[config.mk]
export PLATFORM = ihp-sg13g2
export DESIGN_NAME = neuro_cfg_sequencer
export DESIGN_NICKNAME = d
export VERILOG_FILES = /design/src/rtl/neuro_cfg_sequencer.sv
export SDC_FILE = /design/constraint.sdc
export NUM_CORES = 1
export LEC_CHECK = 0
export BUFFER_PORTS_ARGS = -buffer_cell sg13g2_buf_2
export CORE_MARGIN = 20
export CORE_UTILIZATION = 55
export DETAILED_ROUTE_END_ITERATION = 8
export PLACE_DENSITY = 0.79
export SYNTH_ARGS = -nofsm -noshare
export SYNTH_HDL_FRONTEND = slang
export SYNTH_SLANG_ARGS = --single-unit
export TNS_END_PERCENT = 50
[constraint.sdc]
create_clock -name clk -period 1.3 [get_ports clk]
set_input_delay 0.065 -clock clk [delete_from_list [all_inputs] [get_ports clk]]
set_output_delay 0.065 -clock clk [all_outputs]
set_load 0.01 [all_outputs]
[src/rtl/neuro_cfg_sequencer.sv]
// neuro_cfg_sequencer: loads config bytes from the pin logic into the cell array's serial config
// chain (MSB first), commits them with a latch pulse, then emits periodic neuron update ticks.
// Optional feature macro: CFG_READBACK_EN (captures the chain tail while shifting and returns
// the previous chain contents one byte per 8-shift group).
module neuro_cfg_sequencer #(
  parameter int unsigned NUM_CELLS = 8,
  parameter int unsigned CFG_BITS  = 8,
  parameter logic [23:0] MAX_COUNT = 24'd10_000_000
) (
  input  logic       clk,
  input  logic       reset,
  input  logic       cfg_start,
  input  logic [7:0] byte_in,
  input  logic       byte_strobe,
  output logic       byte_ack,
  output logic       cfg_shift_en,
  output logic       cfg_sdata,
  input  logic       cfg_sret,
  output logic       cfg_latch,
  output logic       tick,
  output logic       busy,
  output logic       loaded,
  output logic       err_overrun,
  output logic [7:0] rb_byte,
  output logic       rb_valid
);

  localparam int unsigned NBYTES = (NUM_CELLS * CFG_BITS) / 8;
  localparam int unsigned BCW    = (NBYTES > 1) ? $clog2(NBYTES) : 1;
  localparam logic [BCW-1:0] LastByte = BCW'(NBYTES - 1);
  localparam logic [23:0]    TickLast = MAX_COUNT - 24'd1;

  typedef enum logic [2:0] {StIdle, StWaitByte, StShift, StLatch, StRun} state_t;

  state_t         state_q, state_d;
  logic [BCW-1:0] byte_cnt_q, byte_cnt_d;
  logic [2:0]     bit_cnt_q, bit_cnt_d;
  logic [7:0]     sh_q, sh_d;
  logic [23:0]    tick_cnt_q, tick_cnt_d;
  logic           byte_ack_q, byte_ack_d;
  logic           shift_en_q, shift_en_d;
  logic           sdata_q, sdata_d;
  logic           latch_q, latch_d;
  logic           tick_q, tick_d;
  logic           busy_q, busy_d;
  logic           loaded_q, loaded_d;
  logic           err_q, err_d;

  // Next-state and registered-output decode; cfg_start overrides everything else.
  always_comb begin
    state_d    = state_q;
    byte_cnt_d = byte_cnt_q;
    bit_cnt_d  = bit_cnt_q;
    sh_d       = sh_q;
    tick_cnt_d = tick_cnt_q;
    byte_ack_d = 1'b0;
    shift_en_d = 1'b0;
    sdata_d    = 1'b0;
    latch_d    = 1'b0;
    tick_d     = 1'b0;
    loaded_d   = loaded_q;
    err_d      = err_q;
    if (cfg_start) begin
      // A strobe in the same cycle is silently dropped.
      state_d    = StWaitByte;
      byte_cnt_d = '0;
      bit_cnt_d  = 3'd0;
      tick_cnt_d = 24'd0;
      loaded_d   = 1'b0;
      err_d      = 1'b0;
    end else begin
      unique case (state_q)
        StIdle: begin
          if (byte_strobe) err_d = 1'b1;
        end
        StWaitByte: begin
          if (byte_strobe) begin
            state_d    = StShift;
            sh_d       = {byte_in[6:0], 1'b0};
            bit_cnt_d  = 3'd0;
            shift_en_d = 1'b1;
            sdata_d    = byte_in[7];
            byte_ack_d = 1'b1;
          end
        end
        StShift: begin
          if (byte_strobe) err_d = 1'b1;
          if (bit_cnt_q == 3'd7) begin
            if (byte_cnt_q == LastByte) begin
              state_d  = StLatch;
              latch_d  = 1'b1;
              loaded_d = 1'b1;
            end else begin
              byte_cnt_d = byte_cnt_q + 1'b1;
              state_d    = StWaitByte;
            end
          end else begin
            bit_cnt_d  = bit_cnt_q + 3'd1;
            shift_en_d = 1'b1;
            sdata_d    = sh_q[7];
            sh_d       = {sh_q[6:0], 1'b0};
          end
        end
        StLatch: begin
          if (byte_strobe) err_d = 1'b1;
          state_d    = StRun;
          tick_cnt_d = 24'd0;
          tick_d     = (TickLast == 24'd0);
        end
        StRun: begin
          if (byte_strobe) err_d = 1'b1;
          tick_cnt_d = (tick_cnt_q == TickLast) ? 24'd0 : tick_cnt_q + 24'd1;
          tick_d     = (tick_cnt_d == TickLast);
        end
        default: state_d = StIdle;
      endcase
    end
    busy_d = (state_d == StWaitByte) || (state_d == StShift) || (state_d == StLatch);
  end

  // State and output registers.
  always_ff @(posedge clk or posedge reset) begin
    if (reset) begin
      state_q    <= StIdle;
      byte_cnt_q <= '0;
      bit_cnt_q  <= 3'd0;
      sh_q       <= 8'h00;
      tick_cnt_q <= 24'd0;
      byte_ack_q <= 1'b0;
      shift_en_q <= 1'b0;
      sdata_q    <= 1'b0;
      latch_q    <= 1'b0;
      tick_q     <= 1'b0;
      busy_q     <= 1'b0;
      loaded_q   <= 1'b0;
      err_q      <= 1'b0;
    end else begin
      state_q    <= state_d;
      byte_cnt_q <= byte_cnt_d;
      bit_cnt_q  <= bit_cnt_d;
      sh_q       <= sh_d;
      tick_cnt_q <= tick_cnt_d;
      byte_ack_q <= byte_ack_d;
      shift_en_q <= shift_en_d;
      sdata_q    <= sdata_d;
      latch_q    <= latch_d;
      tick_q     <= tick_d;
      busy_q     <= busy_d;
      loaded_q   <= loaded_d;
      err_q      <= err_d;
    end
  end

  assign byte_ack     = byte_ack_q;
  assign cfg_shift_en = shift_en_q;
  assign cfg_sdata    = sdata_q;
  assign cfg_latch    = latch_q;
  assign tick         = tick_q;
  assign busy         = busy_q;
  assign loaded       = loaded_q;
  assign err_overrun  = err_q;

`ifdef CFG_READBACK_EN
  logic [7:0] rb_sh_q, rb_sh_d;
  logic [7:0] rb_byte_q, rb_byte_d;
  logic       rb_valid_q, rb_valid_d;

  // Sample the chain tail on each shift; publish after the 8th shift of an uninterrupted group.
  always_comb begin
    rb_sh_d    = rb_sh_q;
    rb_byte_d  = rb_byte_q;
    rb_valid_d = 1'b0;
    if (shift_en_q) rb_sh_d = {rb_sh_q[6:0], cfg_sret};
    if (shift_en_q && (bit_cnt_q == 3'd7) && !cfg_start) begin
      rb_byte_d  = rb_sh_d;
      rb_valid_d = 1'b1;
    end
  end

  // Readback registers.
  always_ff @(posedge clk or posedge reset) begin
    if (reset) begin
      rb_sh_q    <= 8'h00;
      rb_byte_q  <= 8'h00;
      rb_valid_q <= 1'b0;
    end else begin
      rb_sh_q    <= rb_sh_d;
      rb_byte_q  <= rb_byte_d;
      rb_valid_q <= rb_valid_d;
    end
  end

  assign rb_byte  = rb_byte_q;
  assign rb_valid = rb_valid_q;
`else
  logic unused_sret;
  assign unused_sret = cfg_sret;
  assign rb_byte     = 8'h00;
  assign rb_valid    = 1'b0;
`endif

endmodule

; Word level (Yosys, flattened, before mapping)
; Index checks and enable logic that the tools add are counted.
[totals]
reg_bits = 49
inputBits = 13
out_inout_bits = 17
elab_cells = 93
[op_classes]
add_sub_neg = 3
eq_ne = 16
muxes = 42
bitwise_logic = 1
n_reduce_logical = 18
[op_table]
columns = operator, count
row1 = $eq A24 B24 Y1 const B, 2
row2 = $mux W24, 2
row3 = $pmux W24 S2, 1
row4 = $mux W3, 10
row5 = $add A24 B1 Y24 const B, 1
row6 = $mux W1, 21
row7 = $mux W8, 2
row8 = $pmux W8 S2, 1
row9 = $eq A3 B2 Y1 const B, 4
row10 = $pmux W3 S4, 1
row11 = $reduce_bool A2 Y1, 6
row12 = $eq A3 B3 Y1 const B, 3
row13 = $reduce_and A3 Y1, 3
row14 = $add A3 B1 Y3 const B, 2
row15 = $eq A3 B1 Y1 const B, 2
row16 = $ne A2 B2 Y1 const B, 3
row17 = $ne A3 B3 Y1 const B, 2
row18 = $pmux W3 S2, 1
row19 = $reduce_bool A3 Y1, 2
row20 = $pmux W1 S2, 2
row21 = $reduce_and A4 Y1, 1
row22 = $reduce_or A4 Y1, 1
row23 = $logic_not A3 Y1, 1
row24 = $logic_or A1 B1 Y1, 2
row25 = other kinds (4), 4

; Longest topological paths before layout
; Gate-level depths: netlist of run 1.
[depth]
word_depth = 8
mapped_depth = 8
mapped_depth_nobuf = 5

; Worst setup path after synthesis of run 1
; No wires, ideal clock.
[synth_timing]
kind = reg-to-reg
startpoint = register tick_cnt_q[7]
endpoint = register tick_cnt_q[23]
setup_time_ns = 0.117
t_arrival_ns = 1.035
t_required_ns = 1.183
slack_ns = 0.148
stages_incl_launch_ff = 8
path_buffers = 2
synth_period_minus_slack_ns = 1.152
cell_sequence = dfrbpq_1 > and4_1 > and4_1 > buf_8 > buf_16 > nand3b_1 > a221oi_1 > a21o_1
[synth_via]
elab_chain_len = 4
elab_cells_between_ends = 5
cone_classes = add/sub: 1 / eq/ne: 1 / mux: 3
[synth_lines]
columns = item, line
row1 = "start, declared", 39  ; logic [23:0] tick_cnt_q, tick_cnt_d;
row2 = "start signal, assigned", 142  ; tick_cnt_q <= tick_cnt_d;
row3 = $add A24 B1 Y24 or $eq A24 B24 Y1 (tied branches), 112  ; tick_cnt_d = (tick_cnt_q == TickLast) ? 24'd0 : tick_cnt_q + 24'd1;
row4 = $mux W24 (*), 112
row5 = $pmux W24 S2 (*), 72  ; unique case (state_q)
row6 = $mux W24 (*), 63  ; if (cfg_start) begin
; Every way passes the cells marked *; elsewhere a longest branch is shown, timed or not.
; A chain may end at the register's enable or synchronous reset.

; Worst setup path after layout of run 1
[layout_timing]
startpoint = register tick_cnt_q[1]
endpoint = register tick_cnt_q[14]
; The elaborated chain is that of the path after synthesis.

==> impl_metrics.py, run 1 <==
metrics = {
    "run_status": {
        "outcome": "finished clean",
    },
    "route": {
        "wl_per_cell_um": 22.41,
        "wl_metal4_um": 283,
        "drt-pass1-iter-count": 4,
        "postRouteAntennaNets": 0,
        "drc": 0,
        "wl_mm": 8.067,
        "viasPerCell": 6.328,
        "vias": 2278,
        "wl_metal2_mm": 4.430,
        "dr_wl_metal3_mm": 3.353,
        "drtIter0Drc": 182,
    },
    "clock_network": {
        "root_buffer": "buf_4",
        "post-cts-setup-buffer-count": 0,
        "worstSkewPairLatency_ns": 0.23,
        "cts.clk_slew.worst_paths_ns": 0.05,
        "cts_made_buffers": 9,
        "h-tree-depth": 3,
        "cts_tree": "built",
        "clockBufferDepth": 2,
        "clkSinkCount": 48,
    },
    "die": {
        "rows": 24,
        "tapCellCount": 0,
        "coreArea_sq_mm": 0.008491,
        "dieArea_sq_mm": 0.01796,
        "die_h_um": 134.0,
        "die-width_um": 134.0,
        "pin_count": 30,
        "start_util_pct": 57.26,
    },
    "synth": {
        "ys_seq_area_share_pct": 48.36,
        "ys_warn_count": 1,
        "synth_area_leaders": "dfrbpq_1 (48%), o21ai_1 (5.2%), a21oi_1 (4.3%)",
        "synth.avg_cell_area_sq_um": 16.26,
        "ys_types": 32,
        "syn_inst": 299,
        "yosysTopAreaCell": "dfrbpq_1",
        "netlist.area_leader.share_pct": 48.36,
        "ys.flop_type": "dfrbpq_1",
        "synth-seq-cells": 48,
        "synthesis.area_sq_mm": 0.004863,
    },
    "critical_path": {
        "cp-start-kind": "flip-flop",
        "cp-end-kind": "flip-flop",
        "worstPathRequired_ns": 1.41,
        "path_class": "flip-flop to flip-flop",
        "arrival_ns": 1.38,
        "cp_max_fo": 6,
    },
    "run": {
        "drv_cap": 0,
    },
    "finish": {
        "seq_area_sq_mm": 0.002351,
        "layout.cells.non_filler": 360,
        "multiInputGateArea_sq_mm": 0.002177,
        "area_delta_synth_final_pct": 10.78,
        "final_nets": 375,
        "antenna_cells": 0,
        "layout-drive-gt1-share_pct": 11.39,
        "fill_cells": 428,
    },
    "placement": {
        "place_congestion": 0.4990,
        "dp_hpwl_mm": 6.112,
        "port_buffers": 19,
        "placed_cells": 349,
        "dp_slack_ns": 0.05412,
    },
    "timing": {
        "skew_ns": 0.006509,
        "fin_crit_sh_pct": 97.52,
        "fmax_ghz": 0.7888,
        "drv_slew": 0,
        "drv_fanout": 0,
        "maxSlewHeadroom_pct": 88.30,
        "setup_ws_ns": 0.03222,
        "finalCriticalPeriod_ns": 1.268,
        "rsz0062_at_grt": "yes",
        "setup_viol_count_final": 0,
        "tightest_slew_ns": 0.2934,
        "hold_violations": 0,
    },
    "global_routing": {
        "grt_usage_pct": 6.432,
        "grt_pass1_vias": 2257,
        "grt_pass1_wl_mm": 13.20,
        "antenna_found_initial": 0,
        "overflow": 0,
        "grt_max_degree": 9,
    },
    "pwr": {
        "clockPowerShare_pct": 19.7,
        "switching_share_pct": 14.97,
        "p_per_area_mw_per_mm2": 529.0,
        "p_leak_nw": 220.2,
        "p_switching_mw": 0.4266,
        "p_seq_share_pct": 74.1,
        "internal-power_mw": 2.423,
        "combPwrFrac_pct": 6.2,
        "ir_drop_mv": 6.489,
    },
    "hold_path": {
        "min_path_type": "primary input to flip-flop",
    },
}
## worst paths after layout
path / cells after the start / start / endpoint / slack, ns
setup / recovery: 6 / tick_cnt_q[1] / tick_cnt_q[14] / 0.03
hold / removal: 2 / cfg_start / state_q[2] / 0.03
setup reg to reg: 6 / tick_cnt_q[1] / tick_cnt_q[14] / 0.03
hold reg to reg: 2 / err_overrun / err_overrun / 0.29
max in group asynchronous: 4 / reset / tick_cnt_q[15] / 0.73
min in group asynchronous: 2 / reset / sh_q[3] / 0.14
## repair_timing
item,in CTS,in global routing
setup endpoints to repair,0,11
hold buffers,2,0
hold endpoints to repair,2,0
gates resized for setup,0,3
## sequential cells by signal, summed over array words and instances (netlist names)
signal and count:
bit_cnt_q 3, busy 1, byte_ack 1, byte_cnt_q 3, cfg_latch 1, cfg_sdata 1, cfg_shift_en 1, err_overrun 1
loaded 1, sh_q 7, state_q 3, tick 1, tick_cnt_q 24
## per-layer routing
layer	share of wire, %	vias to the layer above	GRT usage [%]
Metal1	-	1200	-
Metal2	55	1020	17.37
Metal3	42	58	9.387
Metal4	3.5	0	0
Metal5	0	-	0
## final cells by class
class                   instances  area share, %
multi-input cells             208          40.42
inverters                      17          1.718
flip-flops and latches         48          43.65
tie cells                       9          1.213
clock buffers                   9          2.425
repair buffers                 69          10.58
## through the flow
step | power [mW] | hold WS (ns) | instance area (sq um) | TNS (ns) | utilization (%)
detailed placement | 2.311 | 0.2286 | 5200 | 0 | 61.24
CTS | 2.868 | 0.01196 | 5363 | 0 | 63.16
floorplan | 2.253 | 0.1585 | 4921 | 0 | -
global route | 2.939 | 0.001019 | 5387 | -0.1126 | 63.44
global placement | 2.303 | 0.2235 | 5200 | 0 | 61.24
finish | 2.850 | 0.02563 | 5387 | 0 | 63.44
## power by group through the flow
stage / Clock [mW] / Combinational [mW] / Sequential, mW
after floorplan: 0 / 0.120 / 2.13
after global placement: 0 / 0.168 / 2.13
after detailed placement: 0 / 0.173 / 2.14
after CTS: 0.580 / 0.177 / 2.11
after global routing: 0.626 / 0.196 / 2.12
final: 0.561 / 0.178 / 2.11
## logic make-up (layout without fill, tap and decap cells)
group / count (synthesis) / count (layout) / share of synthesized area, %
simple gates: 125 / 125 / 25.23
compound gates: 66 / 66 / 13.17
flops: 48 / 48 / 48.36
buf+inv: 42 / 95 / 7.202
mux: 11 / 11 / 4.105
xor+xnor: 6 / 6 / 1.791
other cells: 1 / 9 / 0.1493
## layout by cell type (no fill, tap or decap), types with 2 or more instances in the layout
cell           Yosys  routed
or3_1              4       4
and3_1             5       5
nand2b_1          10      10
and2_1             6       6
or2_1              6       6
nor4_1             4       2
nor3_1             6       6
nand4_1           11      11
buf_1             19      42
nand3b_1           3       3
nand2_1           15      15
nor4_2             3       5
buf_4              0      10
o21ai_1           28      28
mux2_1            11      11
tielo              1       9
a21oi_1           23      23
inv_1             17      17
nand3_1           20      20
nor2b_1            5       5
and4_1             6       5
dlygate4sd3_1      0       2
a22oi_1            8       8
a21o_1             6       6
dfrbpq_1          48      48
nor2_1            19      19
xnor2_1            5       5
buf_2              3      24
## Yosys cell counts, types with 5 or more instances
cell type,count
or2_1,6
inv_1,17
nor2_1,19
nand2b_1,10
nand3_1,20
nor3_1,6
and2_1,6
dfrbpq_1,48
nand2_1,15
o21ai_1,28
and3_1,5
mux2_1,11
nand4_1,11
a21oi_1,23
buf_1,19
nor2b_1,5
a22oi_1,8
and4_1,6
a21o_1,6
xnor2_1,5
## worst max-delay path: stages, from the launching register on
cell and delay [ns]:
dfrbpq_1 0.25, nand3_1 0.17, buf_1 0.14, nor4_1 0.29, a21oi_1 0.14, o21ai_1 0.11
o21ai_1 0.06
(Power assumes the default switching activity.)
==> run 2, diff against run 1 <==
GPL_ROUTABILITY_DRIVEN = 0   (was not set)
PLACE_DENSITY = not set   (was 0.79)
PLACE_DENSITY_LB_ADDON = 0.1   (was not set)
==> run 2 against run 1 <==
Final area increased by 0.91%. Final cell count increased by 1.4%. Maximum frequency increased by 2.2%. Core utilization increased by 0.58 points. Critical endpoint is now tick_cnt_q[12].
==> impl_metrics.py, run 2 (same netlist as run 1, synthesis figures left out) <==
metrics = {
    "timing": {
        "fmax_ghz": 0.8061,
        "finalCriticalPeriod_ns": 1.241,
        "maxSlewHeadroom_pct": 87.71,
        "tightest_slew_ns": 0.3080,
        "setup_viol_count_final": 0,
        "skew_ns": 0.004012,
        "drv_slew": 0,
        "drv_fanout": 0,
        "setup_ws_ns": 0.05940,
        "fin_crit_sh_pct": 95.43,
        "hold_violations": 0,
        "rsz0062_at_grt": "yes",
    },
    "clock_network": {
        "h-tree-depth": 3,
        "cts_made_buffers": 9,
        "worstSkewPairLatency_ns": 0.23,
        "clkSinkCount": 48,
        "cts.clk_slew.worst_paths_ns": 0.05,
        "root_buffer": "buf_4",
        "cts_tree": "built",
        "clockBufferDepth": 2,
    },
    "route": {
        "wl_mm": 8.293,
        "vias": 2291,
        "wl_per_cell_um": 22.72,
        "drc": 0,
        "drt-pass1-iter-count": 4,
        "postRouteAntennaNets": 0,
        "viasPerCell": 6.277,
        "drtIter0Drc": 74,
    },
    "global_routing": {
        "grt_pass1_wl_mm": 13.15,
        "antenna_found_initial": 0,
        "grt_pass1_vias": 2242,
        "grt_max_degree": 9,
        "grt_usage_pct": 6.558,
        "overflow": 0,
    },
    "pwr": {
        "ir_drop_mv": 7.927,
        "p_per_area_mw_per_mm2": 527.0,
        "p_leak_nw": 208.2,
    },
    "hold_path": {
        "min_path_type": "primary input to flip-flop",
    },
    "critical_path": {
        "arrival_ns": 1.35,
        "path_class": "flip-flop to flip-flop",
        "worstPathRequired_ns": 1.41,
        "cp-start-kind": "flip-flop",
        "cp-end-kind": "flip-flop",
        "cp_max_fo": 7,
        "r2r_setup_slack_ns": 0.06,
    },
    "finish": {
        "area_delta_synth_final_pct": 11.79,
        "top_regs": "tick_cnt_q x24, sh_q x7",
        "largest_reg_flops": 24,
        "mostFrequentLayoutCell": "dfrbpq_1",
        "layout-drive-gt1-share_pct": 12.60,
        "regMostFlops": "tick_cnt_q",
        "final_nets": 380,
        "layout_common_cells": "dfrbpq_1 (47), buf_1 (44), o21ai_1 (28)",
        "antenna_cells": 0,
        "fin_util_pct": 64.02,
        "design_area_sq_mm": 0.005436,
        "fill_cells": 460,
    },
    "die": {
        "die_h_um": 134.0,
        "die-width_um": 134.0,
        "tapCellCount": 0,
        "coreArea_sq_mm": 0.008491,
        "dieArea_sq_mm": 0.01796,
        "start_util_pct": 57.26,
        "rows": 24,
        "pin_count": 30,
    },
    "placement": {
        "dpl-instance-area_sq_mm": 0.005218,
        "dp_hpwl_mm": 6.321,
        "dp_slack_ns": 0.05503,
        "port_buffers": 19,
    },
    "run": {
        "drv_cap": 0,
    },
    "run_status": {
        "outcome": "finished clean",
    },
}
[run 2: critical path, stage by stage (launching register included)]
cell and delay [ns]:
dfrbpq_1 0.20, buf_1 0.15, nand2_1 0.13, nor4_2 0.26
nand3_1 0.16, or2_1 0.13, a22oi_1 0.08
[run 2: final timing paths]
| path | startpoint | endpoint | depth (start not counted) |
|---|---|---|---|
| setup reg to reg | tick_cnt_q[7] | tick_cnt_q[12] | 6 |
| setup / recovery | tick_cnt_q[7] | tick_cnt_q[12] | 6 |
| hold reg to reg | sh_q[7] | cfg_sdata | 2 |
| max in group asynchronous | reset | loaded | 4 |
| min in group asynchronous | reset | tick_cnt_q[6] | 2 |
| hold / removal | byte_in[1] | sh_q[2] | 3 |
[run 2: per-layer routing]
metal	GRT usage [%]	up-vias	wire [um]
Metal5	0	-	0
Metal3	9.826	58	3457
Metal1	-	1211	-
Metal4	0.1332	0	214
Metal2	17.23	1022	4622
[run 2: where the power goes]
group / total (mW) / internal [mW] / switching, mW
registers: 2.11 / 2.08 / 0.0272
logic: 0.184 / 0.0897 / 0.0940
clock network: 0.569 / 0.255 / 0.314
total: 2.86 / 2.43 / 0.435
[run 2: layout make-up]
cell class	instances	area (sq um)	area share [%]
Inverter	17	92.53	1.702
Tie cell	9	65.32	1.202
Multi-Input combinational cell	208	2168	39.89
Clock buffer	9	130.6	2.403
Sequential cell	48	2353	43.29
Timing Repair Buffer	74	626.0	11.52
[run 2: through the flow]
| step | hold slack [ns] | power (mW) | TNS, ns | std cells |
|---|---|---|---|---|
| 6_report | 0.03817 | 2.865 | 0 | 365 |
| 5_1_grt | 0.02942 | 2.956 | -0.09300 | 365 |
| 4_1_cts | 0.002655 | 2.878 | 0 | 360 |
| 3_5_place_dp | 0.2350 | 2.313 | 0 | 350 |
| 3_3_place_gp | 0.2297 | 2.307 | 0 | 350 |
| 2_1_floorplan | 0.1585 | 2.253 | 0 | 307 |
[run 2: what timing repair did]
action / in CTS / in global routing
setup buffers: 0 / 4
gates resized for setup: 0 / 7
endpoints found under the setup margin: 0 / 17
endpoints found under the hold margin: 1 / 1
hold buffers: 1 / 1
==> run 3, diff against run 2 <==
--- a/config.mk
+++ b/config.mk
@@ -7,3 +7,2 @@
 export LEC_CHECK = 0
-export BUFFER_PORTS_ARGS = -buffer_cell sg13g2_buf_2
 export CORE_MARGIN = 20
@@ -11,2 +10,3 @@
 export DETAILED_ROUTE_END_ITERATION = 8
+export DONT_BUFFER_PORTS = 1
 export GPL_ROUTABILITY_DRIVEN = 0
==> constraint.sdc (replaced) <==
create_clock -name clk -period 1.3 [get_ports clk]
set_input_delay 0.195 -clock clk [delete_from_list [all_inputs] [get_ports clk]]
set_output_delay 0.195 -clock clk [all_outputs]
set_load 0.01 [all_outputs]
==> run 3 against run 2 <==
Final cell count is 7.1% lower. First-iteration DRC count is 55% higher. Sequential power hardly changed. Clock-buffer cell count stayed put. Via count is 5.7% lower. Clock skew is 0.0016 ns higher. Hold slack worse by 0.023 ns. Maximum frequency is 2.7% higher. Final area is 4.6% lower. Power is 1.2% lower.
==> impl_metrics.py, run 3 (same netlist as run 1, synthesis figures left out) <==
metrics = {
    "run_status": {
        "outcome": "finished clean",
    },
    "die": {
        "rows": 24,
        "die_h_um": 134.0,
        "pin_count": 30,
        "coreArea_sq_mm": 0.008491,
        "start_util_pct": 57.26,
        "tapCellCount": 0,
        "dieArea_sq_mm": 0.01796,
        "die-width_um": 134.0,
    },
    "critical_path": {
        "crit_buf_inv": 1,
        "worstPathRequired_ns": 1.41,
        "cp-start-kind": "flip-flop",
        "cp_common_cell": "nand3_1",
        "critPathTopFamily": "simple AND/OR/NAND/NOR gates",
        "critical-path-max-stage-delay_ns": 0.25,
        "cp_slowest_cell": "and4_2",
        "arrival_ns": 1.32,
        "cp-end-kind": "flip-flop",
        "path_class": "flip-flop to flip-flop",
        "cp_cell_sequence": "and4_1 > and4_2 > buf_2 > nand3_1 > or3_1 > nand3_1",
        "cp_max_fo": 7,
    },
    "pwr": {
        "p_per_area_mw_per_mm2": 546.0,
        "p_leak_nw": 227.6,
        "finalPower_mw": 2.830,
        "ir_drop_mv": 4.720,
    },
    "timing": {
        "setup_ws_ns": 0.09156,
        "drv_slew": 0,
        "fin_crit_sh_pct": 92.96,
        "fin_hold_ws_ns": 0.01554,
        "maxSlewHeadroom_pct": 88.16,
        "finalCriticalPeriod_ns": 1.208,
        "fmax_ghz": 0.8275,
        "rsz0062_at_grt": "yes",
        "skew_ns": 0.005569,
        "drv_fanout": 0,
        "setup_viol_count_final": 0,
        "hold_violations": 0,
        "tightest_slew_ns": 0.2969,
    },
    "global_routing": {
        "antenna_found_initial": 0,
        "grt_use_metal2_pct": 17.93,
        "grt_pass1_wl_mm": 13.13,
        "grt_max_degree": 14,
        "globalRoutemetal4Util_pct": 0,
        "metal3_usage_pct": 9.247,
        "grt_most_used_layer": "Metal2",
        "grt_usage_pct": 6.512,
        "overflow": 0,
        "grt_pass1_vias": 2117,
    },
    "route": {
        "drt-pass1-iter-count": 4,
        "vias": 2161,
        "drc": 0,
        "wl_mm": 8.070,
        "postRouteAntennaNets": 0,
        "viasPerCell": 6.375,
        "drtIter0Drc": 115,
        "wl_per_cell_um": 23.81,
    },
    "finish": {
        "mostFrequentLayoutCell": "dfrbpq_1",
        "area_delta_synth_final_pct": 6.604,
        "antenna_cells": 0,
        "layout_common_cells": "dfrbpq_1 (48), buf_1 (37), o21ai_1 (28)",
        "top_regs": "tick_cnt_q x24, sh_q x7",
        "regMostFlops": "tick_cnt_q",
        "design_area_sq_mm": 0.005184,
        "largest_reg_flops": 24,
        "layout-drive-gt1-share_pct": 7.375,
        "fin_util_pct": 61.05,
        "final_nets": 354,
    },
    "placement": {
        "dp_hpwl_mm": 6.245,
        "dp_slack_ns": 0.06712,
        "port_buffers": 0,
        "dpl-instance-area_sq_mm": 0.005042,
    },
    "clock_network": {
        "worstSkewPairLatency_ns": 0.23,
        "clockBufferDepth": 2,
        "cts_hold_buf": 0,
        "root_buffer": "buf_4",
        "cts.clk_slew.worst_paths_ns": 0.05,
        "cts_tree": "built",
        "h-tree-depth": 3,
        "clkSinkCount": 48,
        "cts_made_buffers": 9,
    },
    "hold_path": {
        "min_path_type": "primary input to flip-flop",
    },
    "run": {
        "drv_cap": 0,
    },
}
[run 3: final cells by class]
cell class | count | area [sq um]
multi-input cells | 208 | 2156
inverters | 17 | 92.53
clock buffers | 9 | 130.6
fillers | 457 | 3308
repair buffers | 48 | 388.3
flip-flops and latches | 48 | 2351
tie cells | 9 | 65.32
[run 3: stage by stage]
stage / cells / setup TNS [ns]
2_1_floorplan: 307 / 0
3_3_place_gp: 329 / 0
3_5_place_dp: 329 / 0
4_1_cts: 338 / 0
5_1_grt: 339 / -0.04588
6_report: 339 / 0
[run 3: worst paths after layout]
check / startpoint / to / slack [ns] / cells past startpoint
max in group asynchronous: reset / busy / 0.66 / 3
max reg2reg: tick_cnt_q[14] / tick_cnt_q[21] / 0.09 / 6
min reg2reg: byte_cnt_q[1] / byte_cnt_q[1] / 0.30 / 2
min in group asynchronous: reset / tick_cnt_q[6] / 0.28 / 1
min: cfg_start / bit_cnt_q[2] / 0.02 / 1
max: tick_cnt_q[14] / tick_cnt_q[21] / 0.09 / 6
[run 3: report_power, final]
part	internal, mW	switching (mW)
Sequential	2.08	0.0285
Clock	0.255	0.314
Combinational	0.0687	0.0800
[run 3: what timing repair did]
action,in CTS,in global routing
endpoints found under the setup margin,0,7
gates resized for setup,0,2
setup buffers,0,1
[run 3: routing by layer]
layer   wire (um)  up-vias
Metal5          0        -
Metal2       4584      956
Metal3       3331       42
Metal1          -     1163
Metal4        153        0
